<file path="src/rtl/noc_vc_buffer_pkg.sv">
// Shared NoC parameters, packet-state encoding and stored-entry layout for the VC input buffer.
package noc_vc_buffer_pkg;

    localparam int Noc_Data_Width = 32;
    localparam int Noc_VC_Channel = 4;
    localparam int Noc_VC_Depth   = 4;

    localparam logic [1:0] VCB_IDLE  = 2'd0;
    localparam logic [1:0] VCB_OPEN  = 2'd1;
    localparam logic [1:0] VCB_DRAIN = 2'd2;

    typedef enum logic [1:0] {
        VCB_ST_IDLE  = VCB_IDLE,
        VCB_ST_OPEN  = VCB_OPEN,
        VCB_ST_DRAIN = VCB_DRAIN
    } vcb_state_t;

    // Flag bits sit directly above the payload: entry = {is_tail, is_header, flit}.
    localparam int VCB_HDR_OFS  = 0;
    localparam int VCB_TAIL_OFS = 1;
    localparam int VCB_FLAG_W   = 2;

    function automatic int vcb_entry_width(input int data_width);
        return data_width + VCB_FLAG_W;
    endfunction

endpackage

</file>
<file path="src/rtl/noc_sync_fifo.sv">
// First-word-fall-through synchronous FIFO: the head entry is read straight out of storage.
module noc_sync_fifo #(
    parameter  int WIDTH = 34,
    parameter  int DEPTH = 4,
    localparam int PTR_W = $clog2(DEPTH)
) (
    input  logic             noc_clk,
    input  logic             noc_rst,
    input  logic             push,
    input  logic             pop,
    input  logic [WIDTH-1:0] wdata,
    output logic [WIDTH-1:0] rdata,
    output logic             full,
    output logic             empty,
    output logic [PTR_W:0]   count
);

    localparam logic [PTR_W-1:0] PTR_ONE  = {{(PTR_W-1){1'b0}}, 1'b1};
    localparam logic [PTR_W:0]   CNT_ONE  = {{PTR_W{1'b0}}, 1'b1};
    localparam logic [PTR_W:0]   CNT_FULL = DEPTH[PTR_W:0];

    logic [WIDTH-1:0] mem [DEPTH];
    logic [PTR_W-1:0] wr_ptr;
    logic [PTR_W-1:0] rd_ptr;

    // Pointers wrap naturally because DEPTH is a power of two.
    always_ff @(posedge noc_clk or posedge noc_rst) begin
        if (noc_rst) begin
            wr_ptr <= '0;
            rd_ptr <= '0;
            count  <= '0;
        end else begin
            if (push) wr_ptr <= wr_ptr + PTR_ONE;
            if (pop)  rd_ptr <= rd_ptr + PTR_ONE;
            case ({push, pop})
                2'b10:   count <= count + CNT_ONE;
                2'b01:   count <= count - CNT_ONE;
                default: count <= count;
            endcase
        end
    end

    always_ff @(posedge noc_clk) begin
        if (push) mem[wr_ptr] <= wdata;
    end

    assign rdata = mem[rd_ptr];
    assign full  = (count == CNT_FULL);
    assign empty = (count == '0);

endmodule

</file>
<file path="src/rtl/noc_vc_buffer.sv">
// Per-VC input buffer: FWFT flit storage plus wormhole packet tracking that drives VCready.
module noc_vc_buffer
    import noc_vc_buffer_pkg::*;
#(
    parameter  int DATA_WIDTH = Noc_Data_Width,
    parameter  int DEPTH      = Noc_VC_Depth,
    localparam int PTR_W      = $clog2(DEPTH)
) (
    input  logic                  noc_clk,
    input  logic                  noc_rst,
    input  logic                  Noc_in_valid,
    output logic                  Noc_in_ready,
    input  logic [DATA_WIDTH-1:0] Noc_in_flit,
    input  logic                  Noc_in_is_header,
    input  logic                  Noc_in_is_tail,
    output logic                  Noc_in_VCready,
    output logic                  Noc_out_valid,
    input  logic                  Noc_out_ready,
    output logic [DATA_WIDTH-1:0] Noc_out_flit,
    output logic                  Noc_out_is_header,
    output logic                  Noc_out_is_tail,
    output logic [PTR_W:0]        Noc_occupancy,
    output logic                  Noc_proto_err
);

    localparam int ENTRY_W = vcb_entry_width(DATA_WIDTH);

    // push = in_valid & in_ready, pop = out_valid & out_ready; both readies/valids
    // come from registered FIFO count only, so no combinational in-to-out path exists.
    logic               push;
    logic               pop;
    logic               fifo_full;
    logic               fifo_empty;
    logic [ENTRY_W-1:0] wr_entry;
    logic [ENTRY_W-1:0] rd_entry;
    vcb_state_t         state;

    assign push = Noc_in_valid & Noc_in_ready;
    assign pop  = Noc_out_valid & Noc_out_ready;

    assign wr_entry = {Noc_in_is_tail, Noc_in_is_header, Noc_in_flit};

    noc_sync_fifo #(
        .WIDTH (ENTRY_W),
        .DEPTH (DEPTH)
    ) u_fifo (
        .noc_clk (noc_clk),
        .noc_rst (noc_rst),
        .push    (push),
        .pop     (pop),
        .wdata   (wr_entry),
        .rdata   (rd_entry),
        .full    (fifo_full),
        .empty   (fifo_empty),
        .count   (Noc_occupancy)
    );

    assign Noc_in_ready      = ~fifo_full;
    assign Noc_out_valid     = ~fifo_empty;
    assign Noc_out_flit      = rd_entry[DATA_WIDTH-1:0];
    assign Noc_out_is_header = rd_entry[DATA_WIDTH + VCB_HDR_OFS];
    assign Noc_out_is_tail   = rd_entry[DATA_WIDTH + VCB_TAIL_OFS];

    // Malformed flits are still stored; they only raise the sticky error flag.
    always_ff @(posedge noc_clk or posedge noc_rst) begin
        if (noc_rst) begin
            state         <= VCB_ST_IDLE;
            Noc_proto_err <= 1'b0;
        end else if (push) begin
            case (state)
                VCB_ST_IDLE: begin
                    if (!Noc_in_is_header)   Noc_proto_err <= 1'b1;
                    else if (Noc_in_is_tail) state <= VCB_ST_DRAIN;
                    else                     state <= VCB_ST_OPEN;
                end
                VCB_ST_OPEN: begin
                    if (Noc_in_is_header) Noc_proto_err <= 1'b1;
                    if (Noc_in_is_tail)   state <= VCB_ST_DRAIN;
                end
                VCB_ST_DRAIN: Noc_proto_err <= 1'b1;
                default:      state <= VCB_ST_IDLE;
            endcase
        end else if (state == VCB_ST_DRAIN && fifo_empty) begin
            state <= VCB_ST_IDLE;
        end
    end

    assign Noc_in_VCready = (state == VCB_ST_IDLE) & fifo_empty;

endmodule
</file>
<file path="config.mk">
export PLATFORM = asap7
export DESIGN_NAME = noc_vc_buffer
export DESIGN_NICKNAME = d
export VERILOG_FILES = /design/src/rtl/noc_vc_buffer_pkg.sv /design/src/rtl/noc_sync_fifo.sv /design/src/rtl/noc_vc_buffer.sv
export SDC_FILE = /design/constraint.sdc
export NUM_CORES = 1
export LEC_CHECK = 0
export ABC_AREA = 1
export CELL_PAD_IN_SITES_DETAIL_PLACEMENT = 2
export CELL_PAD_IN_SITES_GLOBAL_PLACEMENT = 2
export CORE_MARGIN = 1.2
export CORE_UTILIZATION = 45
export CORNER = TC
export DETAILED_ROUTE_END_ITERATION = 12
export DONT_BUFFER_PORTS = 1
export GPL_TIMING_DRIVEN = 0
export MAX_ROUTING_LAYER = M5
export PLACE_DENSITY = 0.84
export SLEW_MARGIN = 0
export SYNTH_ARGS = -nofsm -noshare
export SYNTH_HDL_FRONTEND = slang
export SYNTH_SLANG_ARGS = --single-unit
</file>
<file path="constraint.sdc">
# times in ps, capacitances in fF
create_clock -name noc_clk -period 406 [get_ports noc_clk]
set_input_delay 0 -clock noc_clk [delete_from_list [all_inputs] [get_ports noc_clk]]
set_output_delay 0 -clock noc_clk [all_outputs]
set_load 5 [all_outputs]
</file>
* Word-level counts from Yosys, hierarchy flattened
Memory sizes are Yosys's and may differ from the RTL's. Index checks and enable logic that the tools add are counted.
Storage, ports and cells: bits in writable memories 136, memories kept 1, flip-flop bits (word level) 10, input bits 38
Memory list:
- u_fifo.mem | depth 4, bits a word 34, rd ports 1, clocked after memory_dff 0, write ports 1, line noc_sync_fifo.sv:22 | logic [WIDTH-1:0] mem [DEPTH];
Cells by class: reduce and logical (&&, ||, !) cells 8, $add $sub $neg 4, equality and inequality tests 10, bitwise gates (word level) 5, muxes and demuxes 12
Operators by type and width (count):
- two-way mux 2 bit | 5
- AND reduction 4 bit | 2
- != test 2 bit, second input constant | 3
- != test 3 bit, second input constant | 2
- one-hot mux 2 bit (3 select lines) | 1
- one-hot mux 3 bit (2 select lines) | 1
- adder 2 x 1 -> 2 bit, second input constant | 2
- equality test 2 x 1 -> 1 bit, second input constant | 2
- equality test 2 bit, second input constant | 2
- two-way mux 1 bit | 4
- nonzero test 2 bit | 2
- adder 3 x 1 -> 3 bit, second input constant | 1
- AND 1 bit | 3
- equality test 3 bit, second input constant | 1
- logical NOT 3 bit | 1
- one-hot mux 1 bit (3 select lines) | 1
- nonzero test 3 bit | 1
- subtractor 3 x 1 -> 3 bit, second input constant | 1
- logical NOT 2 bit | 1
- NOT 1 bit | 2
- logical AND 1 bit | 1

* Logic depth before layout (Yosys ltp)
Gate-level depths: netlist (run 1).
depth after elaboration 5, depth in mapped cells 8

* By module
A second synthesis (run 1) with hierarchy kept.
Second synthesis, totals: cell total of the unflattened synthesis 829, area, all modules 106.040 sq um
Modules (own cells, without submodules):
- noc_sync_fifo | cells an instance 786, area an instance 100.923 sq um, instances 1
- noc_vc_buffer | cells an instance 43, area an instance 5.118 sq um, instances 1

* Worst setup path before layout (run 1)
OpenSTA, ideal clock, no wires.
path kind register -> register, start point register u_fifo.count[1], end point memory u_fifo.mem[0][28], required time 385.3 ps, stages on the path, launching flop included 9, data arrival time 240.2 ps, setup time 20.7 ps, slack 145.1 ps, cells stage by stage DFFASRHQNx1 > NAND2x2 > OAI21x1 > BUFx6f > NOR2x2 > BUFx4f > BUFx6f > NAND3x1 > NAND2x1
Between the ends: longest elaborated chain between the ends 5
Ends and longest elaborated chain:
- start: declaration | line noc_sync_fifo.sv:15 | output logic [PTR_W:0] count
- start signal: assignment | line noc_sync_fifo.sv:36 | 2'b10: count <= count + CNT_ONE;
- start signal: assignment | line noc_sync_fifo.sv:37 | 2'b01: count <= count - CNT_ONE;
- start signal: assignment | line noc_sync_fifo.sv:38 | default: count <= count;
- equality test 3 bit | line noc_sync_fifo.sv:48 | assign full = (count == CNT_FULL);
- NOT 1 bit | line noc_vc_buffer.sv:58 | assign Noc_in_ready = ~fifo_full;
- AND 1 bit | line noc_vc_buffer.sv:38 | assign push = Noc_in_valid & Noc_in_ready;
- two-way mux 1 bit | line noc_sync_fifo.sv:44 | if (push) mem[wr_ptr] <= wdata;
- two-way mux 1 bit (implied by the code) | line noc_sync_fifo.sv:44
- end: declaration | line noc_sync_fifo.sv:22
Every way passes these cells.

* Worst setup path in the final report (run 1)
start point register u_fifo.rd_ptr[1], end point output Noc_out_flit[18]
Between the ends: longest elaborated chain between the ends 1
Ends and longest elaborated chain:
- start: declaration | line noc_sync_fifo.sv:24 | logic [PTR_W-1:0] rd_ptr;
- start signal: assignment | line noc_sync_fifo.sv:34 | if (pop) rd_ptr <= rd_ptr + PTR_ONE;
- memory (4 x 34 bit)
- end: declaration | line noc_vc_buffer.sv:19 | output logic [DATA_WIDTH-1:0] Noc_out_flit,
Every way passes these cells.

==> results of run 1 <==
## logic make-up (layout without fill, tap and decap cells)
family | Yosys count | in the layout | synth area share [%]
AO/OA/AOI/OAI | 349 | 349 | 30.5
other | 1 | 10 | 0.0384
flip-flops | 146 | 146 | 38.2
XOR/XNOR | 6 | 6 | 0.845
buffers and inverters | 189 | 496 | 9.58
AND/OR/NAND/NOR | 208 | 208 | 20.9
## final timing paths
| path | start | end | cells after the start |
|---|---|---|---|
| hold reg to reg | Noc_proto_err | Noc_proto_err | 1 |
| hold / removal | Noc_in_flit[6] | u_fifo.mem[2][6] | 6 |
| min in group asynchronous | noc_rst | u_fifo.count[1] | 7 |
| max in group asynchronous | noc_rst | u_fifo.wr_ptr[1] | 7 |
| setup / recovery | u_fifo.rd_ptr[1] | Noc_out_flit[18] | 5 |
| setup reg to reg | u_fifo.count[1] | u_fifo.mem[2][23] | 11 |
## flip-flops by register name, summed over array words and instances, names as in the netlist
name           count
u_fifo.wr_ptr      2
u_fifo.count       3
Noc_proto_err      1
u_fifo.mem       136
state              2
u_fifo.rd_ptr      2
## critical path, cell delays in order (launching register included)
cell and delay, ps:
DFFASRHQNx1_ASAP7_75t_R 83, INVx1_ASAP7_75t_R 38, BUFx2_ASAP7_75t_R 45, BUFx2_ASAP7_75t_R 47
AO21x1_ASAP7_75t_R 36, NAND2x1_ASAP7_75t_R 36
## metrics by stage
step,power (uW),instance area (um^2),hold WS (ps),setup WS (ps),std cells
after floorplan,2290,114,-0.407,145,908
after global placement,2450,118,7.92,117,1024
after detailed placement,2500,118,8.29,111,1024
after CTS,3020,139,-76.9,45.5,1269
after global routing,3240,143,-1.19,20.5,1331
final,3170,143,-0.166,24.4,1331
## routing by layer
| metal | wire length (um) | share of wire [%] | track usage, % |
|---|---|---|---|
| M2 | 1500 | 34 | 26.2 |
| M3 | 2490 | 57 | 32.8 |
| M4 | 268 | 6.2 | 2.60 |
| M5 | 96 | 2.2 | 2.08 |
| M6 | 0 | 0 | - |
| M7 | 0 | 0 | - |
## synth_stat cells
cell and instances:
BUFx6f_ASAP7_75t_R 5, AO21x1_ASAP7_75t_R 205, TIEHIx1_ASAP7_75t_R 1, OAI21x1_ASAP7_75t_R 142, DFFASRHQNx1_ASAP7_75t_R 10, BUFx2_ASAP7_75t_R 59, NAND2x2_ASAP7_75t_R 3, AND3x1_ASAP7_75t_R 2
NAND3x1_ASAP7_75t_R 69, INVx2_ASAP7_75t_R 2, DFFHQNx1_ASAP7_75t_R 136, INVx1_ASAP7_75t_R 115, AOI21x1_ASAP7_75t_R 2, NOR2x1_ASAP7_75t_R 16, BUFx4f_ASAP7_75t_R 1, NOR3x1_ASAP7_75t_R 3
AND2x2_ASAP7_75t_R 2, BUFx3_ASAP7_75t_R 7, NAND2x1_ASAP7_75t_R 110, NOR2x2_ASAP7_75t_R 2, XOR2x2_ASAP7_75t_R 6, OR5x1_ASAP7_75t_R 1
## layout make-up
type,instances,area [um^2]
fillers,1829,105
multi-input cells,563,59.5
flip-flops and latches,146,43.4
repair buffers,276,20.1
plain buffers,72,5.76
inverters,117,5.15
clock buffers,21,4.52
well taps,116,3.38
clock inverters,10,0.846
tie cells,10,0.437
## what timing repair did
action,in CTS,in global routing
hold buffers,214,62
hold endpoints to repair,156,69
setup endpoints to repair,0,0
setup buffers,0,0
## placed cells by master (no fill, tap or decap), drive strengths merged, types with 2 or more instances in the layout
master       n
TIEHI       10
AO21       205
AND2         2
DFFHQN     136
OAI21      142
NOR2        18
NAND3       69
NOR3         3
DFFASRHQN   10
AOI21        2
NAND2      113
AND3         2
XOR2         6
INV        127
BUF        369
## power groups by stage
stage          sequential (uW)  clock [uW]  combinational (uW)
6_report                   959         437                1770
3_3_place_gp               939           0                1520
4_1_cts                    934         426                1660
3_5_place_dp               949           0                1550
5_1_grt                    967         448                1830
2_1_floorplan              928           0                1360
==> qor.txt, run 1 <==
========================================================================================
Outcome                                                                     complete, but fails checks
Failing checks                                                              negative hold slack
Initial Util                                                                       46.0%
Critical path class                                                           reg -> out
Number of distinct library cells after synthesis                                      22
Number of clock sinks                                                                146
Crit path launch type                                                          flip-flop
Setup repair after global routing missed its margin                                false
Cts repair resizes                                                                     0
Max-slew headroom at the worst pin                                                 72.1%
Pin count of the biggest net entering global routing                                  17
Worst-Margin Slew                                                                89.2 ps
IO Pins                                                                               79
N_diodes                                                                               0
Routability congestion estimate from global placement                              0.591
Fraction of power spent switching nets                                             47.0%
Synth Warn #                                                                           1
Remaining number of nets flagged by the antenna check after routing                    0
Insertion delay of the later-clocked pin in the worst-skew pair                    88 ps
Top post-synthesis cells by area                                            DFFHQNx1_ASAP7_75t_R, AO21x1_ASAP7_75t_R, OAI21x1_ASAP7_75t_R
Master cell of the clock root buffer                                        BUFx4_ASAP7_75t_R
Synthesized area per cell                                                     0.127 um^2
Area share of the largest cell type after synthesis                                34.8%
Horizontal die dimension                                                         18.3 um
Worst-case hold slack                                                          -0.166 ps
Relative area change from synthesis to final layout                                25.7%
Internal Dissipation                                                             1680 uW
Final hold vios                                                                        2
Die height                                                                       18.3 um
DR pass1 iterations                                                                    4
Total Die Area                                                                  335 um^2
Global-route wire length before repair                                           5620 um
Seq/Total Area, Yosys                                                              38.2%
End-of-flow core utilization                                                       57.8%
Required time of the critical path                                                406 ps
Post-synthesis instance area                                                    114 um^2
Residual DRC                                                                           0
GR Overflow Total                                                                      0
Input/output buffers                                                                   0
CTS H-tree lvls                                                                        4
Clock power frac                                                                   13.8%
Comb pwr share                                                                     56.0%
Switching Power                                                                  1490 uW
Flop pwr share                                                                     30.3%
Dpl hpwl                                                                         2090 um
Arrival time at the worst endpoint                                                382 ps
Maximum vdd drop                                                                 6.74 mV
Clock tree from TritonCTS                                                          built
Number of max-slew violations in the final report                                      0
Register clock-pin slew on the reported worst setup and hold paths                 17 ps
Post-DR vias/cell                                                                   7.54
Fraction of layout instances using a drive strength above 1                        32.4%
Clock tree buffer depth                                                                2
Final Critical Period                                                             382 ps
Minimum setup slack among reg-to-reg paths                                         42 ps
P_leak                                                                          0.110 uW
Portion of the clock cycle consumed by the worst path in the final layout          94.0%
Inserted Clock Buffers                                                                17
Cells after synthesis                                                                899
Crit path capture type                                                       output port
Final-report setup violation count                                                     0
Drt total wl                                                                     4360 um
Count of maximum capacitance violations                                                0
Total negative setup slack                                                          0 ps
Vias in the first global route                                                     9,468
Worst min-delay path class                                                     in -> reg
Overall routing resource usage                                                     17.4%
PwrDens                                                                     22,100 nW/um^2
Core area                                                                       248 um^2
Number of rows created at floorplan                                                   58
Layout Skew                                                                      7.68 ps
Routed WL per cell                                                               3.27 um
Biggest area consumer among synthesized cells                               DFFHQNx1_ASAP7_75t_R
Via total after detailed routing                                                  10,000
Worst Path Max Fanout                                                                 10
Count of nets after finishing                                                      1,241
DRC violation total after the first TritonRoute iteration                            128
Achievable frequency                                                            2620 MHz
Post-synthesis register bit count                                                    146
========================================================================================
No activity file was read; power rests on OpenSTA's default activity.
==> run 2: changes to the inputs <==
Settings changed: ABC_AREA 1 to unset, CORE_UTILIZATION 45 to 44, PLACE_DENSITY 0.84 to 0.83.
Clock period 406 ps to 475 ps, I/O delays scaled along.
==> qor.txt, run 2 <==
========================================================================================
Outcome                                                                     finished, final reports clean
Leading registers by flop count                                             u_fifo.mem: 136 flops, u_fifo.count: 3 flops
Final Critical Period                                                             336 ps
Dpl hpwl                                                                         1750 um   -16%
DRC violation total after the first TritonRoute iteration                            144   +13%
Remaining number of nets flagged by the antenna check after routing                    0   unchanged
Final-report setup violation count                                                     0   unchanged
Master cell of the clock root buffer                                        BUFx4_ASAP7_75t_R
Layout Skew                                                                      5.93 ps   -1.76 ps
Count of nets after finishing                                                      1,096   -12%
Pin count of the biggest net entering global routing                                  17   unchanged
DR pass1 iterations                                                                    4   unchanged
Routed WL per cell                                                               2.78 um   -15%
Most common cell after layout, fill and taps aside                          BUFx2_ASAP7_75t_R
Clock tree from TritonCTS                                                          built
Total power draw                                                                 2540 uW   -20%
GR Overflow Total                                                                      0   unchanged
Top cell by count, worst path                                               BUFx2_ASAP7_75t_R
Area share of the largest cell type after synthesis                                39.4%   +4.6 points
R2r worst-path depth                                                                   7   -4
Top post-synthesis cells by area                                            DFFHQNx1_ASAP7_75t_R, AO21x1_ASAP7_75t_R, NOR2x1_ASAP7_75t_R
Relative area change from synthesis to final layout                                25.6%   about the same
Portion of the clock cycle consumed by the worst path in the final layout          70.8%
Post-DR vias/cell                                                                   7.00   -7.2%
Synth Warn #                                                                           1   unchanged
Final worst setup slack                                                           139 ps   +114 ps
Number of hold buffers added after cts                                               192   -10%
Number of clock sinks                                                                146   unchanged
Drt total wl                                                                     3290 um   -25%
Residual DRC                                                                           0   unchanged
Cells after synthesis                                                                807   -10%
End-of-flow core utilization                                                       56.4%   -1.3 points
CTS H-tree lvls                                                                        4   unchanged
IO Pins                                                                               79   unchanged
Total Die Area                                                                  307 um^2   -8.5%
Final hold vios                                                                        0   -2
Worst min-delay path class                                                     in -> reg
Die height                                                                       17.5 um   -4.3%
Arrival time at the worst endpoint                                                336 ps   -45 ps
Number of distinct library cells after synthesis                                      27   +23%
Via total after detailed routing                                                   8,256   -18%
Routability congestion estimate from global placement                              0.595   +0.66%
Max-slew headroom at the worst pin                                                 76.3%   +4.2 points
Post-synthesis register bit count                                                    146   unchanged
Placement-stage worst setup slack                                                 202 ps   +90.9 ps
Top cell types by occurrence after synthesis                                DFFHQNx1_ASAP7_75t_R, AO21x1_ASAP7_75t_R, INVx1_ASAP7_75t_R, NOR2x1_ASAP7_75t_R
Top FF cell, synth                                                          DFFHQNx1_ASAP7_75t_R
Post-synthesis instance area                                                    101 um^2   -12%
Global-route wire length before repair                                           4560 um   -19%
FFs w/ async S/R, synth                                                            6.85%   unchanged
Synthesized area per cell                                                     0.125 um^2   -1.6%
Most used standard cell by instance count after synthesis                   DFFHQNx1_ASAP7_75t_R
Biggest area consumer among synthesized cells                               DFFHQNx1_ASAP7_75t_R
Insertion delay of the later-clocked pin in the worst-skew pair                    84 ps   -4 ps
Achievable frequency                                                            2970 MHz
Overall routing resource usage                                                     15.6%   -1.8 points
Max FFs per register                                                                 136   unchanged
PwrDens                                                                     20,100 nW/um^2   -9.1%
Cell-by-cell trace of the critical path                                     BUFx2, BUFx2, NAND2x1, OA211x2, AO21x1
Inserted Clock Buffers                                                                17   unchanged
Register clock-pin slew on the reported worst setup and hold paths                 18 ps   about the same
Vias in the first global route                                                     8,284   -13%
Hold Crit Depth                                                                        6   unchanged
Delay of the slowest cell on the worst path                                        67 ps   -16 ps
Input/output buffers                                                                   0   unchanged
Top library cells by usage in the layout, fill and taps aside               BUFx2_ASAP7_75t_R, DFFHQNx1_ASAP7_75t_R, AO21x1_ASAP7_75t_R
Seq/Total Area, Yosys                                                              43.2%   +5.1 points
Register with the most flip-flops                                             u_fifo.mem
Worst path slowest cell                                                     DFFASRHQNx1_ASAP7_75t_R
Horizontal die dimension                                                         17.5 um   -4.3%
Setup repair after global routing missed its margin                                false
Total negative setup slack                                                          0 ps   unchanged
Initial Util                                                                       44.9%   -1.0 points
Fraction of layout instances using a drive strength above 1                        43.3%   +11 points
Core area                                                                       224 um^2   -9.7%
Crit path launch type                                                          flip-flop
Worst Path Max Fanout                                                                 10   unchanged
Cts repair resizes                                                                     0   unchanged
P_leak                                                                          0.108 uW   -1.8%
Count of maximum capacitance violations                                                0   unchanged
Worst-Margin Slew                                                                75.9 ps   -13.3 ps
Number of rows created at floorplan                                                   55   -5.2%
Crit path capture type                                                       output port
Number of max-slew violations in the final report                                      0   unchanged
Post-CTS repair timing setup buffer count                                              0   unchanged
N_diodes                                                                               0   unchanged
Required time of the critical path                                                475 ps   +69 ps
Maximum vdd drop                                                                 5.18 mV   -23%
Critical path class                                                           reg -> out
Clock tree buffer depth                                                                2   unchanged
========================================================================================
## run 2: path summary, 6_finish.rpt
check                           slack (ps)                end              start
worst min-delay path                     8  u_fifo.mem[1][29]    Noc_in_flit[29]
worst max register to register         190  u_fifo.mem[0][25]    u_fifo.count[0]
max in group asynchronous              420   u_fifo.rd_ptr[1]            noc_rst
worst min register to register          57  u_fifo.mem[2][33]  u_fifo.mem[2][33]
min in group asynchronous               28      Noc_proto_err            noc_rst
worst max-delay path                   139   Noc_out_flit[16]   u_fifo.rd_ptr[0]
## run 2: metrics by stage
| step | instances | area, um^2 | hold WS (ps) |
|---|---|---|---|
| finish | 1180 | 126 | 7.58 |
| global route | 1180 | 126 | 5.56 |
| CTS | 1149 | 124 | -65.5 |
| detailed placement | 926 | 104 | 6.08 |
| global placement | 926 | 104 | 5.13 |
| floorplan | 816 | 101 | -0.407 |
## run 2: cell families (layout without fill, tap and decap cells)
logic type,after synthesis,after routing,share of synthesized area [%]
AO/OA/AOI/OAI,255,255,24.9
other,1,10,0.0435
flip-flops,146,146,43.2
buffers and inverters,175,429,11.2
XOR/XNOR,4,4,0.638
AND/OR/NAND/NOR,226,226,20.0
## run 2: routing by layer
layer / up-vias / global-route usage, % / routed length (um)
M7: - / - / 0
M6: 0 / - / 0
M5: 0 / 2.64 / 66
M4: 62 / 2.29 / 187
M3: 384 / 27.8 / 1810
M2: 4690 / 24.8 / 1220
M1: 3120 / - / -
## run 2: area by class of cell
cell class              instances  area, um^2
well taps                     110        3.21
multi-input cells             485        45.8
fillers                      1587        97.5
inverters                     115        5.06
flip-flops and latches        146        43.4
repair buffers                223        16.3
clock buffers                  23        5.16
clock inverters                 8       0.700
plain buffers                  60        6.21
tie cells                      10       0.437
## run 2: power breakdown
group          switching (uW)  internal (uW)
registers                 134            692
clock network             158            238
logic                     708            612
## run 2: critical path: cells and delay by family, from the launching register on
family | cells | cell delay (ps)
buffers and inverters | 2 | 89
AO/OA/AOI/OAI | 2 | 78
flip-flops | 1 | 67
AND/OR/NAND/NOR | 1 | 13
==> run 3: changes to the inputs <==
Settings changed: CORE_UTILIZATION 44 to 41, PLACE_DENSITY 0.83 to 0.78.
Clock period 475 ps to 311 ps, I/O delays scaled along.
==> qor.txt, run 3 (synthesized netlist as in run 2, its figures left out) <==
========================================================================================
Die height                                                                       18.1 um   +3.1%
Leading registers by flop count                                             u_fifo.mem: 136 flops, u_fifo.count: 3 flops
Remaining number of nets flagged by the antenna check after routing                    0   unchanged
Number of fill cells                                                               1,699   +7.1%
Number of rows created at floorplan                                                   57   +3.6%
Post-DR vias/cell                                                                   6.81   -2.6%
R2r worst-path depth                                                                   6   -1
Count of maximum capacitance violations                                                0   unchanged
Total power draw                                                                 3850 uW   +52%
Master cell of the clock root buffer                                        BUFx4_ASAP7_75t_R
Cell area after layout                                                          127 um^2   +0.64%
Worst Path Max Fanout                                                                 10   unchanged
Total area of multi-input combinational cells                                  46.3 um^2   +1.1%
Achievable frequency                                                            3310 MHz
Final hold vios                                                                        0   unchanged
Required time of the critical path                                                311 ps   -164 ps
Minimum setup slack among reg-to-reg paths                                         25 ps   -165 ps
Crit path buf inv count                                                                2   unchanged
Placed standard-cell area                                                       104 um^2   +0.11%
Worst reg2reg path startpoint                                               u_fifo.count[0]
Portion of the clock cycle consumed by the worst path in the final layout          97.3%
P_leak                                                                          0.110 uW   +1.2%
IO Pins                                                                               79   unchanged
DR pass1 iterations                                                                    4   unchanged
Max-slew headroom at the worst pin                                                 78.7%   +2.4 points
Max FFs per register                                                                 136   unchanged
M2 usage                                                                           23.1%   -1.8 points
Outcome                                                                     finished, final reports clean
GR Overflow Total                                                                      0   unchanged
Final-report setup violation count                                                     0   unchanged
Number of clock sinks                                                                146   unchanged
CTS H-tree lvls                                                                        4   unchanged
Inserted Clock Buffers                                                                17   unchanged
Worst-case hold slack                                                            5.69 ps   -1.89 ps
Clock tree buffer depth                                                                2   unchanged
Register with the most flip-flops                                             u_fifo.mem
GR M4 Demand/Resource                                                              2.79%   +0.50 points
Drt total wl                                                                     3030 um   -7.7%
Via total after detailed routing                                                   8,061   -2.4%
Worst-Margin Slew                                                                68.3 ps   -7.61 ps
Routed WL per cell                                                               2.56 um   -7.9%
Endpoint of the worst register-to-register path                             u_fifo.mem[1][26]
Worst min-delay path class                                                   in -> async
Vias in the first global route                                                     8,213   -0.86%
Global-route wire length before repair                                           4420 um   -3.0%
Dpl hpwl                                                                         1770 um   +1.4%
Horizontal die dimension                                                         18.1 um   +3.1%
Crit path capture type                                                       output port
Sequential standard cell area                                                  43.4 um^2   unchanged
Count of nets after finishing                                                      1,096   unchanged
N_diodes                                                                               0   unchanged
Total Die Area                                                                  326 um^2   +6.3%
End-of-flow core utilization                                                       52.9%   -3.5 points
Cell-by-cell trace of the critical path                                     BUFx6f, BUFx2, OA211x2, AO21x2
Arrival time at the worst endpoint                                                303 ps   -34 ps
Number of logic stages on the critical path including buffering                        4   -1
Total negative setup slack                                                          0 ps   unchanged
Insertion delay of the later-clocked pin in the worst-skew pair                    85 ps   about the same
Routability congestion estimate from global placement                              0.580   -2.5%
Core area                                                                       240 um^2   +7.4%
Fraction of layout instances using a drive strength above 1                        46.5%   +3.2 points
Delay-heaviest family, CP                                                   compound AO/OA/AOI/OAI gates
DRC violation total after the first TritonRoute iteration                            151   +4.9%
Layer with the highest usage after global routing                                     M3
Layout Skew                                                                      5.90 ps   -0.0304 ps
Final Critical Period                                                             303 ps
Initial Util                                                                       41.9%   -3.1 points
Top library cells by usage in the layout, fill and taps aside               BUFx2_ASAP7_75t_R, DFFHQNx1_ASAP7_75t_R, INVx1_ASAP7_75t_R
PwrDens                                                                     30,300 nW/um^2   +51%
Residual DRC                                                                           0   unchanged
Setup repair after global routing missed its margin                                 true
Number of max-slew violations in the final report                                      0   unchanged
Relative area change from synthesis to final layout                                26.4%
Register clock-pin slew on the reported worst setup and hold paths                 17 ps   about the same
Clock tree from TritonCTS                                                          built
Crit path launch type                                                          flip-flop
Worst path slowest cell                                                     DFFASRHQNx1_ASAP7_75t_R
Critical path class                                                           reg -> out
Most common cell after layout, fill and taps aside                          BUFx2_ASAP7_75t_R
Grt M3 use                                                                         24.3%   -3.4 points
Pin count of the biggest net entering global routing                                  17   unchanged
Overall routing resource usage                                                     14.1%   -1.5 points
Delay of the slowest cell on the worst path                                        73 ps   +6 ps
Maximum vdd drop                                                                 7.90 mV   +52%
Input/output buffers                                                                   0   unchanged
========================================================================================
==> run 3: final cells by class <==
type,instances,share of cell area [%]
multi-input cells,485,36.4
flip-flops and latches,146,34.2
repair buffers,223,12.8
plain buffers,60,5.19
clock buffers,25,4.13
inverters,115,3.99
well taps,114,2.62
tie cells,10,0.344
clock inverters,5,0.310
==> run 3: repair_timing <==
| item | CTS | global route |
|---|---|---|
| hold endpoints to repair | 156 | 70 |
| setup buffers | 1 | 0 |
| resized for setup | 14 | 38 |
| hold buffers | 193 | 29 |
| setup endpoints to repair | 34 | 34 |
==> run 3: worst min-delay path: stages <==
cell and delay (ps):
BUFx2_ASAP7_75t_R 15, BUFx2_ASAP7_75t_R 18, BUFx2_ASAP7_75t_R 18, INVx1_ASAP7_75t_R 7, BUFx2_ASAP7_75t_R 16, BUFx2_ASAP7_75t_R 16
BUFx2_ASAP7_75t_R 32
==> run 3: per-layer routing <==
metal	vias up	wire length, um
M7	-	0
M6	0	0
M5	0	56
M4	60	186
M3	336	1620
M2	4546	1170
M1	3119	-
==> run 3: through the flow <==
step                      std cells  setup WS (ps)
final                          1183           8.49
after global routing           1183         -0.433
after CTS                      1154           2.59
after detailed placement        930           31.4
after global placement          930           33.5
after floorplan                 816           69.4
==> run 3: how the worst max path moves through the flow <==
stage,endpoint,from,slack [ps]
final,Noc_out_flit[14],u_fifo.rd_ptr[0],8
after global routing,Noc_out_flit[21],u_fifo.rd_ptr[0],-0.4
after CTS,Noc_out_is_tail,u_fifo.rd_ptr[0],3
after detailed placement,u_fifo.mem[1][27],u_fifo.count[0],31
after global placement,u_fifo.mem[1][26],u_fifo.count[0],33
after floorplan,u_fifo.mem[1][20],u_fifo.count[0],69
==> run 3: report_power, final <==
part	total [uW]	leakage (uW)	switching, uW	internal [uW]
Clock	583	0.00833	225	358
Combinational	2020	0.0683	1050	967
Sequential	1250	0.0329	196	1060
Total	3850	0.110	1470	2380
